`config.mk`:
```
export PLATFORM = ihp-sg13g2
export DESIGN_NAME = cpu_checker_param
export DESIGN_NICKNAME = d
export VERILOG_FILES = /design/src/rtl/cpu_checker_param.sv
export SDC_FILE = /design/constraint.sdc
export NUM_CORES = 1
export LEC_CHECK = 0
export BUFFER_PORTS_ARGS = -buffer_cell sg13g2_buf_2
export CORE_MARGIN = 24
export CORE_UTILIZATION = 50
export CTS_CLUSTER_SIZE = 5
export DETAILED_ROUTE_END_ITERATION = 10
export GPL_TIMING_DRIVEN = 0
export MAX_ROUTING_LAYER = Metal4
export PLACE_DENSITY = 0.69
export SKIP_CTS_REPAIR_TIMING = 1
export SYNTH_ARGS = -nofsm -noshare
export SYNTH_HDL_FRONTEND = slang
export SYNTH_SLANG_ARGS = --single-unit
export TNS_END_PERCENT = 20
```
`constraint.sdc`:
```
create_clock -name clk -period 2.4 [get_ports clk]
set_clock_uncertainty 0.2 [all_clocks]
set_input_delay 0.12 -clock clk [delete_from_list [all_inputs] [get_ports clk]]
set_output_delay 0.12 -clock clk [all_outputs]
set_load 0.02 [all_outputs]
```
`src/rtl/cpu_checker_param.sv`:
```
// Trace-line checker: parses register/memory write lines one ASCII char per clock and
// reports line type plus semantic error flags. Optional macro: CHECKER_STRICT_HEX_EN.
module cpu_checker_param #(
  parameter int          TIME_DIGITS_MAX = 4,
  parameter int          GRF_DIGITS_MAX  = 4,
  parameter int          GRF_MAX         = 31,
  parameter logic [31:0] PC_MIN          = 32'h0000_3000,
  parameter logic [31:0] PC_MAX          = 32'h0000_4FFF,
  parameter logic [31:0] ADDR_MIN        = 32'h0000_0000,
  parameter logic [31:0] ADDR_MAX        = 32'h0000_2FFF
) (
  input  logic        clk,
  input  logic        reset,
  input  logic [7:0]  char,
  input  logic [15:0] freq,
  output logic [1:0]  format_type,
  output logic [3:0]  error_code
);

  typedef enum logic [3:0] {
    IDLE, TIME, PC, COLON, SP1, GRF, ADDR, SP2, LT, SP3, DATA, SP4,
    DONE_REG, DONE_MEM, ERR
  } state_e;

  localparam logic [7:0]  TIME_CNT_MAX = 8'(TIME_DIGITS_MAX);
  localparam logic [7:0]  GRF_CNT_MAX  = 8'(GRF_DIGITS_MAX);
  localparam logic [15:0] GRF_LIMIT    = 16'(GRF_MAX);

  state_e      state_q, state_d;
  logic [7:0]  cnt_q, cnt_d;
  logic [15:0] time_q, time_d;
  logic [15:0] grf_q, grf_d;
  logic [31:0] hex_q, hex_d;
  logic [31:0] pc_q, pc_d;
  logic [31:0] addr_q, addr_d;
  logic        mem_q, mem_d;
  logic [3:0]  err_q, err_d;

  logic        is_dec, is_hex, bad;
  logic [3:0]  nib;
  logic [31:0] hex_next;
  logic [15:0] time_next, grf_next;

  always_comb begin
    is_dec = (char >= "0") && (char <= "9");
`ifdef CHECKER_STRICT_HEX_EN
    is_hex = is_dec || ((char >= "a") && (char <= "f"));
`else
    is_hex = is_dec || ((char >= "a") && (char <= "f")) || ((char >= "A") && (char <= "F"));
`endif
    // Letters a-f and A-F share the same low nibble offset from 10.
    nib       = is_dec ? char[3:0] : (char[3:0] + 4'd9);
    hex_next  = {hex_q[27:0], nib};
    time_next = (time_q * 16'd10) + {12'd0, char[3:0]};
    grf_next  = (grf_q * 16'd10) + {12'd0, char[3:0]};
  end

  always_comb begin
    state_d = state_q;
    cnt_d   = cnt_q;
    time_d  = time_q;
    grf_d   = grf_q;
    hex_d   = hex_q;
    pc_d    = pc_q;
    addr_d  = addr_q;
    mem_d   = mem_q;
    err_d   = err_q;
    bad     = 1'b0;

    case (state_q)
      IDLE, DONE_REG, DONE_MEM: begin
        if (char == "^") begin
          state_d = TIME;
          cnt_d   = 8'd0;
          time_d  = 16'd0;
        end else begin
          state_d = IDLE;
        end
      end
      TIME: begin
        if (is_dec && (cnt_q < TIME_CNT_MAX)) begin
          cnt_d  = cnt_q + 8'd1;
          time_d = time_next;
        end else if ((char == "@") && (cnt_q != 8'd0)) begin
          state_d = PC;
          cnt_d   = 8'd0;
          hex_d   = 32'd0;
        end else begin
          bad = 1'b1;
        end
      end
      PC: begin
        if (is_hex) begin
          hex_d = hex_next;
          cnt_d = cnt_q + 8'd1;
          if (cnt_q == 8'd7) begin
            pc_d    = hex_next;
            state_d = COLON;
          end
        end else begin
          bad = 1'b1;
        end
      end
      COLON: begin
        if (char == ":") state_d = SP1;
        else             bad     = 1'b1;
      end
      SP1: begin
        if (char == "$") begin
          state_d = GRF;
          cnt_d   = 8'd0;
          grf_d   = 16'd0;
          mem_d   = 1'b0;
        end else if (char == "*") begin
          state_d = ADDR;
          cnt_d   = 8'd0;
          hex_d   = 32'd0;
          mem_d   = 1'b1;
        end else if (char != " ") begin
          bad = 1'b1;
        end
      end
      GRF: begin
        if (is_dec && (cnt_q < GRF_CNT_MAX)) begin
          cnt_d = cnt_q + 8'd1;
          grf_d = grf_next;
        end else if ((char == " ") && (cnt_q != 8'd0)) begin
          state_d = SP2;
        end else if ((char == "<") && (cnt_q != 8'd0)) begin
          state_d = LT;
        end else begin
          bad = 1'b1;
        end
      end
      ADDR: begin
        if (is_hex) begin
          hex_d = hex_next;
          cnt_d = cnt_q + 8'd1;
          if (cnt_q == 8'd7) begin
            addr_d  = hex_next;
            state_d = SP2;
          end
        end else begin
          bad = 1'b1;
        end
      end
      SP2: begin
        if (char == "<")      state_d = LT;
        else if (char != " ") bad     = 1'b1;
      end
      LT: begin
        if (char == "=") state_d = SP3;
        else             bad     = 1'b1;
      end
      SP3: begin
        if (is_hex) begin
          state_d = DATA;
          cnt_d   = 8'd1;
          hex_d   = {28'd0, nib};
        end else if (char != " ") begin
          bad = 1'b1;
        end
      end
      DATA: begin
        if (is_hex) begin
          hex_d = hex_next;
          cnt_d = cnt_q + 8'd1;
          if (cnt_q == 8'd7) state_d = SP4;
        end else begin
          bad = 1'b1;
        end
      end
      SP4: begin
        if (char == "#") begin
          state_d  = mem_q ? DONE_MEM : DONE_REG;
          err_d[0] = |(time_q & ((freq >> 1) - 16'd1));
          err_d[1] = (pc_q[1:0] != 2'd0) || ((pc_q - PC_MIN) > (PC_MAX - PC_MIN));
          err_d[2] = mem_q && ((addr_q[1:0] != 2'd0) ||
                               ((addr_q - ADDR_MIN) > (ADDR_MAX - ADDR_MIN)));
          err_d[3] = !mem_q && (grf_q > GRF_LIMIT);
        end else if (char != " ") begin
          bad = 1'b1;
        end
      end
      ERR: begin
        if (char == "#") state_d = IDLE;
      end
      default: state_d = IDLE;
    endcase

    // An illegal '#' already terminates the line, so skip ERR and resync at once.
    if (bad) state_d = (char == "#") ? IDLE : ERR;
  end

  always_ff @(posedge clk) begin
    if (!reset) begin
      state_q <= IDLE;
      cnt_q   <= 8'd0;
      time_q  <= 16'd0;
      grf_q   <= 16'd0;
      hex_q   <= 32'd0;
      pc_q    <= 32'd0;
      addr_q  <= 32'd0;
      mem_q   <= 1'b0;
      err_q   <= 4'd0;
    end else begin
      state_q <= state_d;
      cnt_q   <= cnt_d;
      time_q  <= time_d;
      grf_q   <= grf_d;
      hex_q   <= hex_d;
      pc_q    <= pc_d;
      addr_q  <= addr_d;
      mem_q   <= mem_d;
      err_q   <= err_d;
    end
  end

  always_comb begin
    format_type = 2'd0;
    error_code  = 4'd0;
    if (state_q == DONE_REG) begin
      format_type = 2'd1;
      error_code  = err_q;
    end else if (state_q == DONE_MEM) begin
      format_type = 2'd2;
      error_code  = err_q;
    end
  end

endmodule

```
==> impl_results.md, run 1 <==
- Ant diodes: 0
- Antenna violations before repair: 0
- Synth Warn #: 1
- Starting Density: 51.49%
- Setup crit end kind: register
- Clock sink total: about 120
- Gp weighted congestion: 0.6554
- Post-synthesis simple-gate area fraction: around 29%
- Htree depth: 5
- Num CTS Buffers: just under 50
- Max-slew violations: 0
- # rows: 48
- Hpwl dp: roughly 30,000 um
- Metal3 wire length: roughly 18,000 um
- Max-fanout violation count: 1
- Critical path class: register to register
- Clock Latency Late Sink: roughly 370 ps
- Post-synthesis cell count: around 1,300
- Hold Path Class: input pin to register
- Post-synthesis compound-gate area fraction: 19.21%
- Grt ovf: 0
- Finished Layout Cells: 1,629
- Metal4 routed WL: 2705 um
- RSZ-0062 raised after global routing: true
- Die footprint: 55,010 um^2
- Tapcells: 0
- Largest family of logic cells by synthesized area: simple AND/OR/NAND/NOR gates
- Max_slew headroom: a little over four fifths
- Placed insts: about 1,500
- WP data arrival: roughly 2400 ps
- WHS: between 20 and 25 ps
- Via Count: around 10,000
- Syn Area/Cell: approximately 13 um^2
- Clock root cell: buf_8
- Mux contribution to synthesized area: 0.4172%
- Die Ht: ~230 um
- Routed length on Metal2: 20,170 um
- Commonest non-fill, non-tap cell in the layout: buf_1
- CTS clock-pin slew for the worst setup and hold paths: approximately 30 ps
- Primary FF master, synth: dfrbpq_1
- Critical Path RT: between 2000 and 2500 ps
- Failing checks: max-fanout violations
- GRT Total Usage: roughly an eighth
- Port Buf Inserts: 25
- Sw Share: roughly a quarter
- P_int: between 5000 and 6000 uW
- First-pass iteration count of the detailed router: 5
- Max IR drop VDD: between 0.006 and 0.007 V
- Most frequent cells in the layout: 174 x buf_1, 134 x a21oi_1, 130 x nor2_1
- Power share of the combinational group: between 10% and 20%
- Synth Cell Area: roughly 17,000 um^2
- Die W: ~230 um
- Core area: approximately 34,000 um^2
- First-pass GRT wire length: 63,230 um
- Area Growth Syn to Fin: 22.08%
- Switching power: about 1600 uW
- Final Critical Period: between 2000 and 2500 ps
- Final Util: a little over three fifths
- Post-route clock period utilization: a little over nine tenths
- Tot Pwr: ~6800 uW
- FF+latch count, synth: 121
- Hold path cells: 6
- Final wirelength: approximately 41,000 um
- Seq/Total Area, Yosys: 34.07%
- Clock tree buffer depth: 3
- Library cells used by synthesis: 39
- CP Launch Type: register
- ANT nets after route: 0
- DR DRC count: 0
- # IOs: 32
- Final Hold Fails: 0
- Final setup fails: 0
- Reg power frac: 41.8%
- CTS tree: done
- Outcome: finished, violations left
- R2R depth: 13
- Vias in the first global route: between 9,000 and 10,000
- Final #Nets: 1,650
- DRT iter0 DRCs: slightly below 700
- Fmax: ~430 MHz
- Crit-path max FO: 8
- Clock share of power: 41.4%
- Largest net degree at the start of global routing: 17
- XOR/XNOR share of the synthesized area: between 8 and 9%
- Wire per inst: roughly 25 um
- Share of cells above drive strength 1: between 10% and 20%
- PwrDens: 319.5 nW/um^2
- P_leak: about 0.9 uW
- Max-cap violations: 0
- Slew @ Worst Pin: ~400 ps
- Vias/cell: 6.271
-- worst paths after layout --
path,slack (ps),start,end
setup / recovery,80,time_q[6]$_SDFFE_PN0P_,time_q[14]$_SDFFE_PN0P_
hold / removal,20,freq[13],err_q[0]$_SDFFE_PN0P_
setup reg to reg,80,time_q[6]$_SDFFE_PN0P_,time_q[14]$_SDFFE_PN0P_
hold reg to reg,110,addr_q[28]$_SDFFE_PN0P_,addr_q[28]$_SDFFE_PN0P_
-- synth_stat cells (3+ instances only) --
| library cell | count | area [um^2] |
|---|---|---|
| a21o_1 | 14 | 177.8 |
| a21oi_1 | 135 | 1225 |
| a221oi_1 | 28 | 406.4 |
| a22oi_1 | 33 | 358.0 |
| and2_1 | 38 | 344.7 |
| and3_1 | 8 | 101.6 |
| and3_2 | 3 | 38.10 |
| and4_1 | 29 | 420.9 |
| buf_1 | 85 | 616.9 |
| buf_2 | 25 | 226.8 |
| buf_4 | 8 | 116.1 |
| buf_8 | 13 | 306.6 |
| dfrbpq_1 | 121 | 5928 |
| inv_1 | 38 | 206.8 |
| mux2_1 | 4 | 72.58 |
| nand2_1 | 120 | 870.9 |
| nand2b_1 | 31 | 281.2 |
| nand3_1 | 38 | 344.7 |
| nand3b_1 | 7 | 88.91 |
| nand4_1 | 16 | 174.2 |
| nor2_1 | 134 | 972.5 |
| nor2b_1 | 21 | 190.5 |
| nor3_1 | 44 | 399.2 |
| nor4_1 | 22 | 239.5 |
| o21ai_1 | 128 | 1161 |
| or2_1 | 21 | 190.5 |
| or3_1 | 12 | 152.4 |
| or4_1 | 7 | 101.6 |
| xnor2_1 | 69 | 1002 |
| xor2_1 | 35 | 508.0 |
-- flip-flops by register name, summed over array words and instances (netlist names) --
register / flops
hex_q: 28
addr_q: 22
pc_q: 22
grf_q: 16
time_q: 16
cnt_q: 8
err_q: 4
state_q: 4
mem_q: 1
-- through the flow --
step / setup slack [ps] / cell area [um^2] / setup TNS (ps)
after floorplan: 311.2 / 18270 / 0
after global placement: 75.80 / 18500 / 0
after detailed placement: -209.8 / 19160 / -2595
after CTS: -223.1 / 20700 / -2816
after global routing: -97.66 / 21240 / -329.5
final: 80.89 / 21240 / 0
-- power groups by stage --
stage / clock (uW) / combinational (uW) / sequential [uW]
after detailed placement: 0 / 1060 / 2860
after global placement: 0 / 941 / 2860
after floorplan: 0 / 709 / 2850
after CTS: 2830 / 1070 / 2840
final: 2810 / 1140 / 2840
after global routing: 2950 / 1250 / 2840
-- metal layers --
metal	GRT usage (%)	part of all wire, %	up-vias
Metal4	0.7867	6.7	0
Metal5	-	0	-
Metal3	14.96	44	448
Metal2	23.83	50	4651
Metal1	-	-	5117
-- layout make-up --
cell class                 count  area (um^2)
fill                        1877        12550
multi-input combinational   1003         9979
sequential                   121         5929
clock buffer                  49         1504
timing repair buffer         155         1355
buffer                       132         1323
tie                          121        878.2
inverter                      41        232.2
clock inverter                 7        38.10
-- kinds of logic (layout without fill, tap and decap cells) --
| logic type | after synthesis | count (layout) |
|---|---|---|
| AO/OA/AOI/OAI | 339 | 339 |
| XOR/XNOR | 104 | 104 |
| buffers and inverters | 173 | 384 |
| flip-flops | 121 | 121 |
| multiplexers | 4 | 4 |
| other | 1 | 121 |
| AND/OR/NAND/NOR | 556 | 556 |
-- critical path: stages, from the launching register on --
cell      delay [ps]
dfrbpq_1         180
buf_8             70
buf_2            110
buf_2            120
buf_2            150
o21ai_1           90
a221oi_1         220
inv_1             70
a221oi_1         220
xnor2_1          230
and3_2           200
nand4_1          140
mux2_1           160
nand2_1           30
Note: power is estimated with default switching activity, not from simulation.
==> run 2, diff against run 1 <==
- ABC_AREA: unset -> 1
- PLACE_DENSITY: 0.69 -> 0.7
==> run 2 against run 1 <==
The flow finishes with violations (negative hold slack, max-fanout violations). Sequential share of layout area up 5.5 points. Setup slack better by 130 ps. Clock-buffer cell count unchanged. Worst hold slack got worse by 97 ps. Sequential cell count is the same. Register-to-register slack better by 130 ps. Sequential power hardly changed. Global-route usage is 2.6 points lower. Maximum frequency grew 5.9%. Power fell by 3.1%. Die area fell by 13%. Design area decreased by 16%.
==> impl_results.md, run 2 <==
- Outcome: finished, violations left
- Failing checks: negative hold slack, max-fanout violations
- Most frequent cell after synthesis: nand2_1
- Max IR drop VDD: around 0.0066 V
- Die footprint: around 48,000 um^2
- Top cells by area, synth: dfrbpq_1 41%, nand2_1 9.2%, a21oi_1 8.2%
- Max-cap violations: 0
- Final Hold Fails: 4
- Reg with most FFs: hex_q
- Syn Area/Cell: roughly 13 um^2
- Clock tree buffer depth: 3
- Finished Layout Cells: approximately 1,400
- Metal4 routed WL: ~770 um
- CTS clock-pin slew for the worst setup and hold paths: 20 ps
- Final Critical Period: around 2200 ps
- Synth Warn #: 1
- Largest net degree at the start of global routing: 17
- Most frequent cells after synthesis: 184 x nand2_1, 131 x a21oi_1, 121 x dfrbpq_1
- Final #Nets: approximately 1,400
- Starting Density: 51.37%
- Hpwl dp: 21,310 um
- Metal3 wire length: 12,180 um
- Footprint of the multi-input gates: a little over 7000 um^2
- Wire per inst: 20.49 um
- Commonest non-fill, non-tap cell in the layout: nand2_1
- First-pass GRT wire length: around 45,000 um
- CP Launch Type: register
- Post-synthesis compound-gate area fraction: 14.46%
- Area share of the largest cell type after synthesis: between 40% and 50%
- DR DRC count: 0
- Post-synthesis simple-gate area fraction: ~28%
- Hold Path Class: input pin to register
- Grt ovf: 0
- Mux contribution to synthesized area: 0%
- Ant diodes: 0
- Num CTS Buffers: roughly 50
- Critical Path RT: 2440 ps
- Max_slew headroom: between 80% and 90%
- Largest family of logic cells by synthesized area: simple AND/OR/NAND/NOR gates
- Die Ht: approximately 220 um
- Critical path class: register to register
- Primary FF master, synth: dfrbpq_1
- DRT iter0 DRCs: between 300 and 400
- Hold path cells: 5
- Fill cell count: 1,503
- R2R depth: 14
- Final wirelength: 27,720 um
- Library cells used by synthesis: 35
- Synth Cell Area: 14,560 um^2
- PwrDens: between 300 and 400 nW/um^2
- Share of cells above drive strength 1: ~12%
- Vias/cell: approximately 5.5
- Core area: around 28,000 um^2
- Crit-path max FO: 8
- Worst hold path startpoint: char[2]
- Tot Pwr: around 6600 uW
- FF/Latch Area: around 5900 um^2
- Fmax: 456.6 MHz
- Clock Latency Late Sink: roughly 380 ps
- GRT Total Usage: 10.76%
- Slew @ Worst Pin: 374.3 ps
- Post-route clock period utilization: ~90%
- CTS tree: done
- Max-slew violations: 0
- Clock sink total: 121
- RR Startpoint: cnt_q[4]$_SDFFE_PN0P_
- Area leader, netlist: dfrbpq_1
- # IOs: 32
- Htree depth: 5
- Port Buf Inserts: 26
- Routed length on Metal2: 14,780 um
- WHS: -72.21 ps
- Tapcells: 0
- Max-fanout violation count: 1
- Post-synthesis cell count: approximately 1,100
- R2r endpoint: cnt_q[5]$_SDFFE_PN0P_
- Max reg flops: 28
- Clock root cell: buf_8
- WP data arrival: ~2200 ps
- FF+latch count, synth: roughly 120
- Hold Path End: state_q[2]$_SDFFE_PN0P_
- P_leak: 0.7617 uW
- RSZ-0062 raised after global routing: true
- # rows: 44
- Area Growth Syn to Fin: 21.87%
- Gp weighted congestion: 0.5859
- ANT nets after route: 0
- Final setup fails: 0
- Die W: 218.6 um
- Vias in the first global route: ~7,500
- XOR/XNOR share of the synthesized area: between 6 and 7%
- Placed insts: ~1,300
- Setup crit end kind: register
- Via Count: roughly 7,500
- Register-to-register setup slack: 210 ps
- Most frequent cells in the layout: 183 x nand2_1, 131 x a21oi_1, 125 x inv_1
- Seq/Total Area, Yosys: 40.72%
- Antenna violations before repair: 0
- Biggest regs: hex_q (28), addr_q (22), pc_q (22)
- First-pass iteration count of the detailed router: 4
==> run 2: cell types whose count changed after synthesis, sizes merged, moves of 19 or more <==
| cell | previous run | this run |
|---|---|---|
| nand2 | 121 | 200 |
| buf | 132 | 68 |
| o21ai | 128 | 72 |
| nor2 | 135 | 107 |
| a221oi | 28 | 9 |
| nor3 | 45 | 10 |
| nand3 | 38 | 80 |
| a22oi | 33 | 7 |
| and4 | 29 | 0 |
| and2 | 38 | 2 |
| inv | 41 | 131 |
| or2 | 21 | 1 |
| xnor2 | 69 | 43 |
==> run 2: how the worst max path moves through the flow <==
stage,cells after the start,start,slack [ps],to
floorplan,20,time_q[1]$_SDFFE_PN0P_,450,time_q[15]$_SDFFE_PN0P_
global placement,13,char[1],250,hex_q[23]$_SDFFE_PN0P_
detailed placement,17,char[4],30,time_q[15]$_SDFFE_PN0P_
CTS,20,grf_q[3]$_SDFFE_PN0P_,170,grf_q[15]$_SDFFE_PN0P_
global route,21,grf_q[3]$_SDFFE_PN0P_,-40,grf_q[15]$_SDFFE_PN0P_
finish,14,cnt_q[4]$_SDFFE_PN0P_,210,cnt_q[5]$_SDFFE_PN0P_
==> run 2: cell type report <==
| type | count | area share (%) |
|---|---|---|
| buffer | 68 | 3.743 |
| multi-input combinational | 776 | 40.71 |
| inverter | 131 | 4.172 |
| clock buffer | 49 | 8.477 |
| clock inverter | 7 | 0.2147 |
| tie | 121 | 4.949 |
| timing repair buffer | 80 | 4.326 |
| sequential | 121 | 33.41 |
==> run 2: cells by family after synthesis <==
family / Yosys count
AO/OA/AOI/OAI: 223
other: 1
AND/OR/NAND/NOR: 483
buffers and inverters: 199
flip-flops: 121
XOR/XNOR: 70
==> run 2: power by group <==
group | internal, uW | switching, uW | total (uW)
registers | 2840 | 21.5 | 2870
clock network | 1980 | 786 | 2770
logic | 307 | 636 | 944
==> run 2: critical path: stages (launching register included) <==
cell and delay [ps]:
dfrbpq_1 190, nor3_1 140, nand3_1 120, nor2_1 140
nand2_1 170, nor2b_1 90, buf_2 100, buf_1 220
nor3_1 80, nor2_1 70, buf_2 100, buf_1 180
inv_4 70, o21ai_1 90, and3_1 120
==> run 2: per-stage QoR <==
stage,area [um^2],setup WS [ps],TNS [ps],hold WS [ps],utilization [%]
2_1_floorplan,15430,445.5,0,79.36,-
3_3_place_gp,15670,249.4,0,89.36,55.28
3_5_place_dp,15920,31.86,0,95.95,56.17
4_1_cts,17460,174.0,0,-189.6,61.61
5_1_grt,17740,-38.37,-57.48,0.6535,62.61
6_report,17740,210.0,0,-72.21,62.61
==> run 2: routing by layer <==
metal / GRT usage [%] / part of all wire [%] / vias to the layer above
Metal5: - / 0 / -
Metal4: 0.09175 / 2.8 / 0
Metal3: 12.42 / 44 / 144
Metal2: 19.30 / 53 / 3297
Metal1: - / - / 4033
==> run 3, diff against run 2 <==
- RECOVER_POWER: unset -> 25
- clock period: 2.4 -> 2.5 ns (I/O delays scaled with it)
==> run 3 against run 2 <==
The run still ends with negative hold slack, max-fanout violations unresolved. Routed wire length is 0.39% lower. Register-to-register slack improved by 40 ps. Clock power down 4%. Utilization shrank 0.40 points. Combinational power down 5.3%. Power is 4.2% lower. Critical path depth grew 4. Worst hold slack got worse by 0.94 ps. Global-route usage is the same. Design area shrank 0.64%. Sequential power fell by 4%. Final cell count down 0.59%. Largest cell class unchanged.
==> impl_results.md, run 3 (same netlist as run 2, synthesis figures left out) <==
- Reg with most FFs: hex_q
- Slew @ Worst Pin: between 300 and 400 ps
- Via Count: between 7,000 and 8,000
- Outcome: finished, violations left
- Vias/cell: 5.542
- Starting Density: 51.37%
- FF/Latch Area: 5928 um^2
- Max-slew violations: 0
- Wire per inst: ~21 um
- ANT nets after route: 0
- Biggest regs: hex_q (28), addr_q (22), pc_q (22)
- Clock root cell: buf_8
- Clock sink total: 121
- Final setup fails: 0
- Power share of the combinational group: about 14%
- Max-cap violations: 0
- P_leak: about 0.77 uW
- Die footprint: 47,800 um^2
- Core area: approximately 28,000 um^2
- Hpwl dp: approximately 21,000 um
- Crit-path max FO: 8
- Area Growth Syn to Fin: 21.09%
- Finished Layout Cells: 1,345
- Worst path slowest cell: dlygate4sd3_1
- Metal4 routed WL: roughly 940 um
- Grt ovf: 0
- Max-fanout violation count: 1
- Worst hold path startpoint: char[2]
- Post-DP Area: roughly 16,000 um^2
- GRT Total Usage: 10.76%
- Clock tree buffer depth: 3
- First-pass GRT wire length: approximately 45,000 um
- First-pass iteration count of the detailed router: 6
- Final worst slack: 164.5 ps
- Critical Path RT: 2530 ps
- Top delay family on crit path: buffers and inverters
- Max_slew headroom: between 80% and 90%
- Final instance area: between 15,000 and 20,000 um^2
- Commonest non-fill, non-tap cell in the layout: nand2_1
- WHS: -73.15 ps
- DRT iter0 DRCs: 310
- R2R depth: 20
- Crit path buffers/inverters: 8
- Die W: approximately 220 um
- Footprint of the multi-input gates: 7220 um^2
- Tapcells: 0
- Final #Nets: 1,366
- Most frequent cells in the layout: 184 x nand2_1, 131 x a21oi_1, 125 x inv_1
- Setup crit end kind: register
- P_int: ~4900 uW
- R2r endpoint: grf_q[15]$_SDFFE_PN0P_
- Hold Path Class: input pin to register
- DR DRC count: 0
- Final wirelength: between 20,000 and 30,000 um
- CTS clock-pin slew for the worst setup and hold paths: 20 ps
- Register-to-register setup slack: approximately 250 ps
- Clock Latency Late Sink: about 380 ps
- Htree depth: 5
- Gp weighted congestion: around 0.59
- Most used cell, CP: nand2_1
- Final Critical Period: approximately 2300 ps
- Num CTS Buffers: 49
- WP data arrival: 2360 ps
- Post-route clock period utilization: just over 90%
- Vias in the first global route: 7,465
- # IOs: 32
- Port Buf Inserts: 26
- Placed insts: 1,278
- Max reg flops: 28
- Final Hold Fails: 5
- PwrDens: around 360 nW/um^2
- Reg power frac: approximately 44%
- Die Ht: 218.6 um
- Max IR drop VDD: approximately 0.0064 V
- Routed length on Metal2: 14,610 um
- Switching power: around 1400 uW
- Hold Path End: state_q[2]$_SDFFE_PN0P_
- Clock share of power: a little over two fifths
- Share of cells above drive strength 1: between 10% and 20%
- CTS tree: done
- Critical path class: input pin to register
- Sw Share: a little over a fifth
- Fill cell count: 1,516
- Hold path cells: 5
- Metal3 wire length: roughly 12,000 um
- CP Launch Type: input pin
- RR Startpoint: grf_q[3]$_SDFFE_PN0P_
- Ant diodes: 0
- Antenna violations before repair: 0
- Fmax: approximately 430 MHz
- Max stage delay on crit path: ~400 ps
- DP Worst Slack: around 130 ps
- Largest net degree at the start of global routing: 17
- # rows: 44
- Failing checks: negative hold slack, max-fanout violations
- CP Cell Sequence: buf_2 > dlygate4sd3_1 > nand2_1 > inv_1 > nand2_1 > nand4_1 > a221oi_1 > nor2b_1 > nor2_1 > nand2_1 > nor2_1 > buf_2 > inv_1 > buf_1 > buf_1 > buf_1 > nand2_1 > a21oi_1
-- run 3: layout make-up --
class                           instances  share of cell area [%]
Sequential cell                       121                   33.62
Buffer                                 68                   3.757
Clock buffer                           49                   8.532
Inverter                              131                   4.199
Timing Repair Buffer                   72                   3.736
Multi-Input combinational cell        776                   40.95
Clock inverter                          7                  0.2161
Tie cell                              121                   4.981
-- run 3: worst max-delay path by stage --
stage / to / from / cells past startpoint
floorplan: time_q[15]$_SDFFE_PN0P_ / time_q[1]$_SDFFE_PN0P_ / 20
global placement: hex_q[23]$_SDFFE_PN0P_ / char[1] / 13
detailed placement: time_q[15]$_SDFFE_PN0P_ / char[4] / 17
CTS: grf_q[15]$_SDFFE_PN0P_ / grf_q[3]$_SDFFE_PN0P_ / 20
global route: grf_q[15]$_SDFFE_PN0P_ / grf_q[3]$_SDFFE_PN0P_ / 20
finish: hex_q[25]$_SDFFE_PN0P_ / char[1] / 18
-- run 3: per-layer routing --
metal	share of wire (%)	GRT usage, %
Metal3	44	12.42
Metal4	3.4	0.09175
Metal5	0	-
Metal2	53	19.30
-- run 3: metrics by stage --
step | setup TNS (ps) | power, uW | utilization [%]
floorplan | 0 | 3397 | -
global placement | 0 | 3597 | 55.28
detailed placement | 0 | 3642 | 56.17
CTS | 0 | 6301 | 61.61
global route | -13.14 | 6553 | 62.20
finish | 0 | 6300 | 62.20
-- run 3: tightest hold or removal path, cell delays in order --
cell and delay, ps:
buf_16 50, nor4_1 50, a21oi_1 90, a221oi_1 60, nor2_1 50
-- run 3: power groups by stage --
stage	registers, uW	clock network [uW]	logic (uW)
6_report	2750	2660	894
2_1_floorplan	2770	0	632
4_1_cts	2750	2680	874
5_1_grt	2750	2790	1010
3_3_place_gp	2770	0	827
3_5_place_dp	2770	0	872
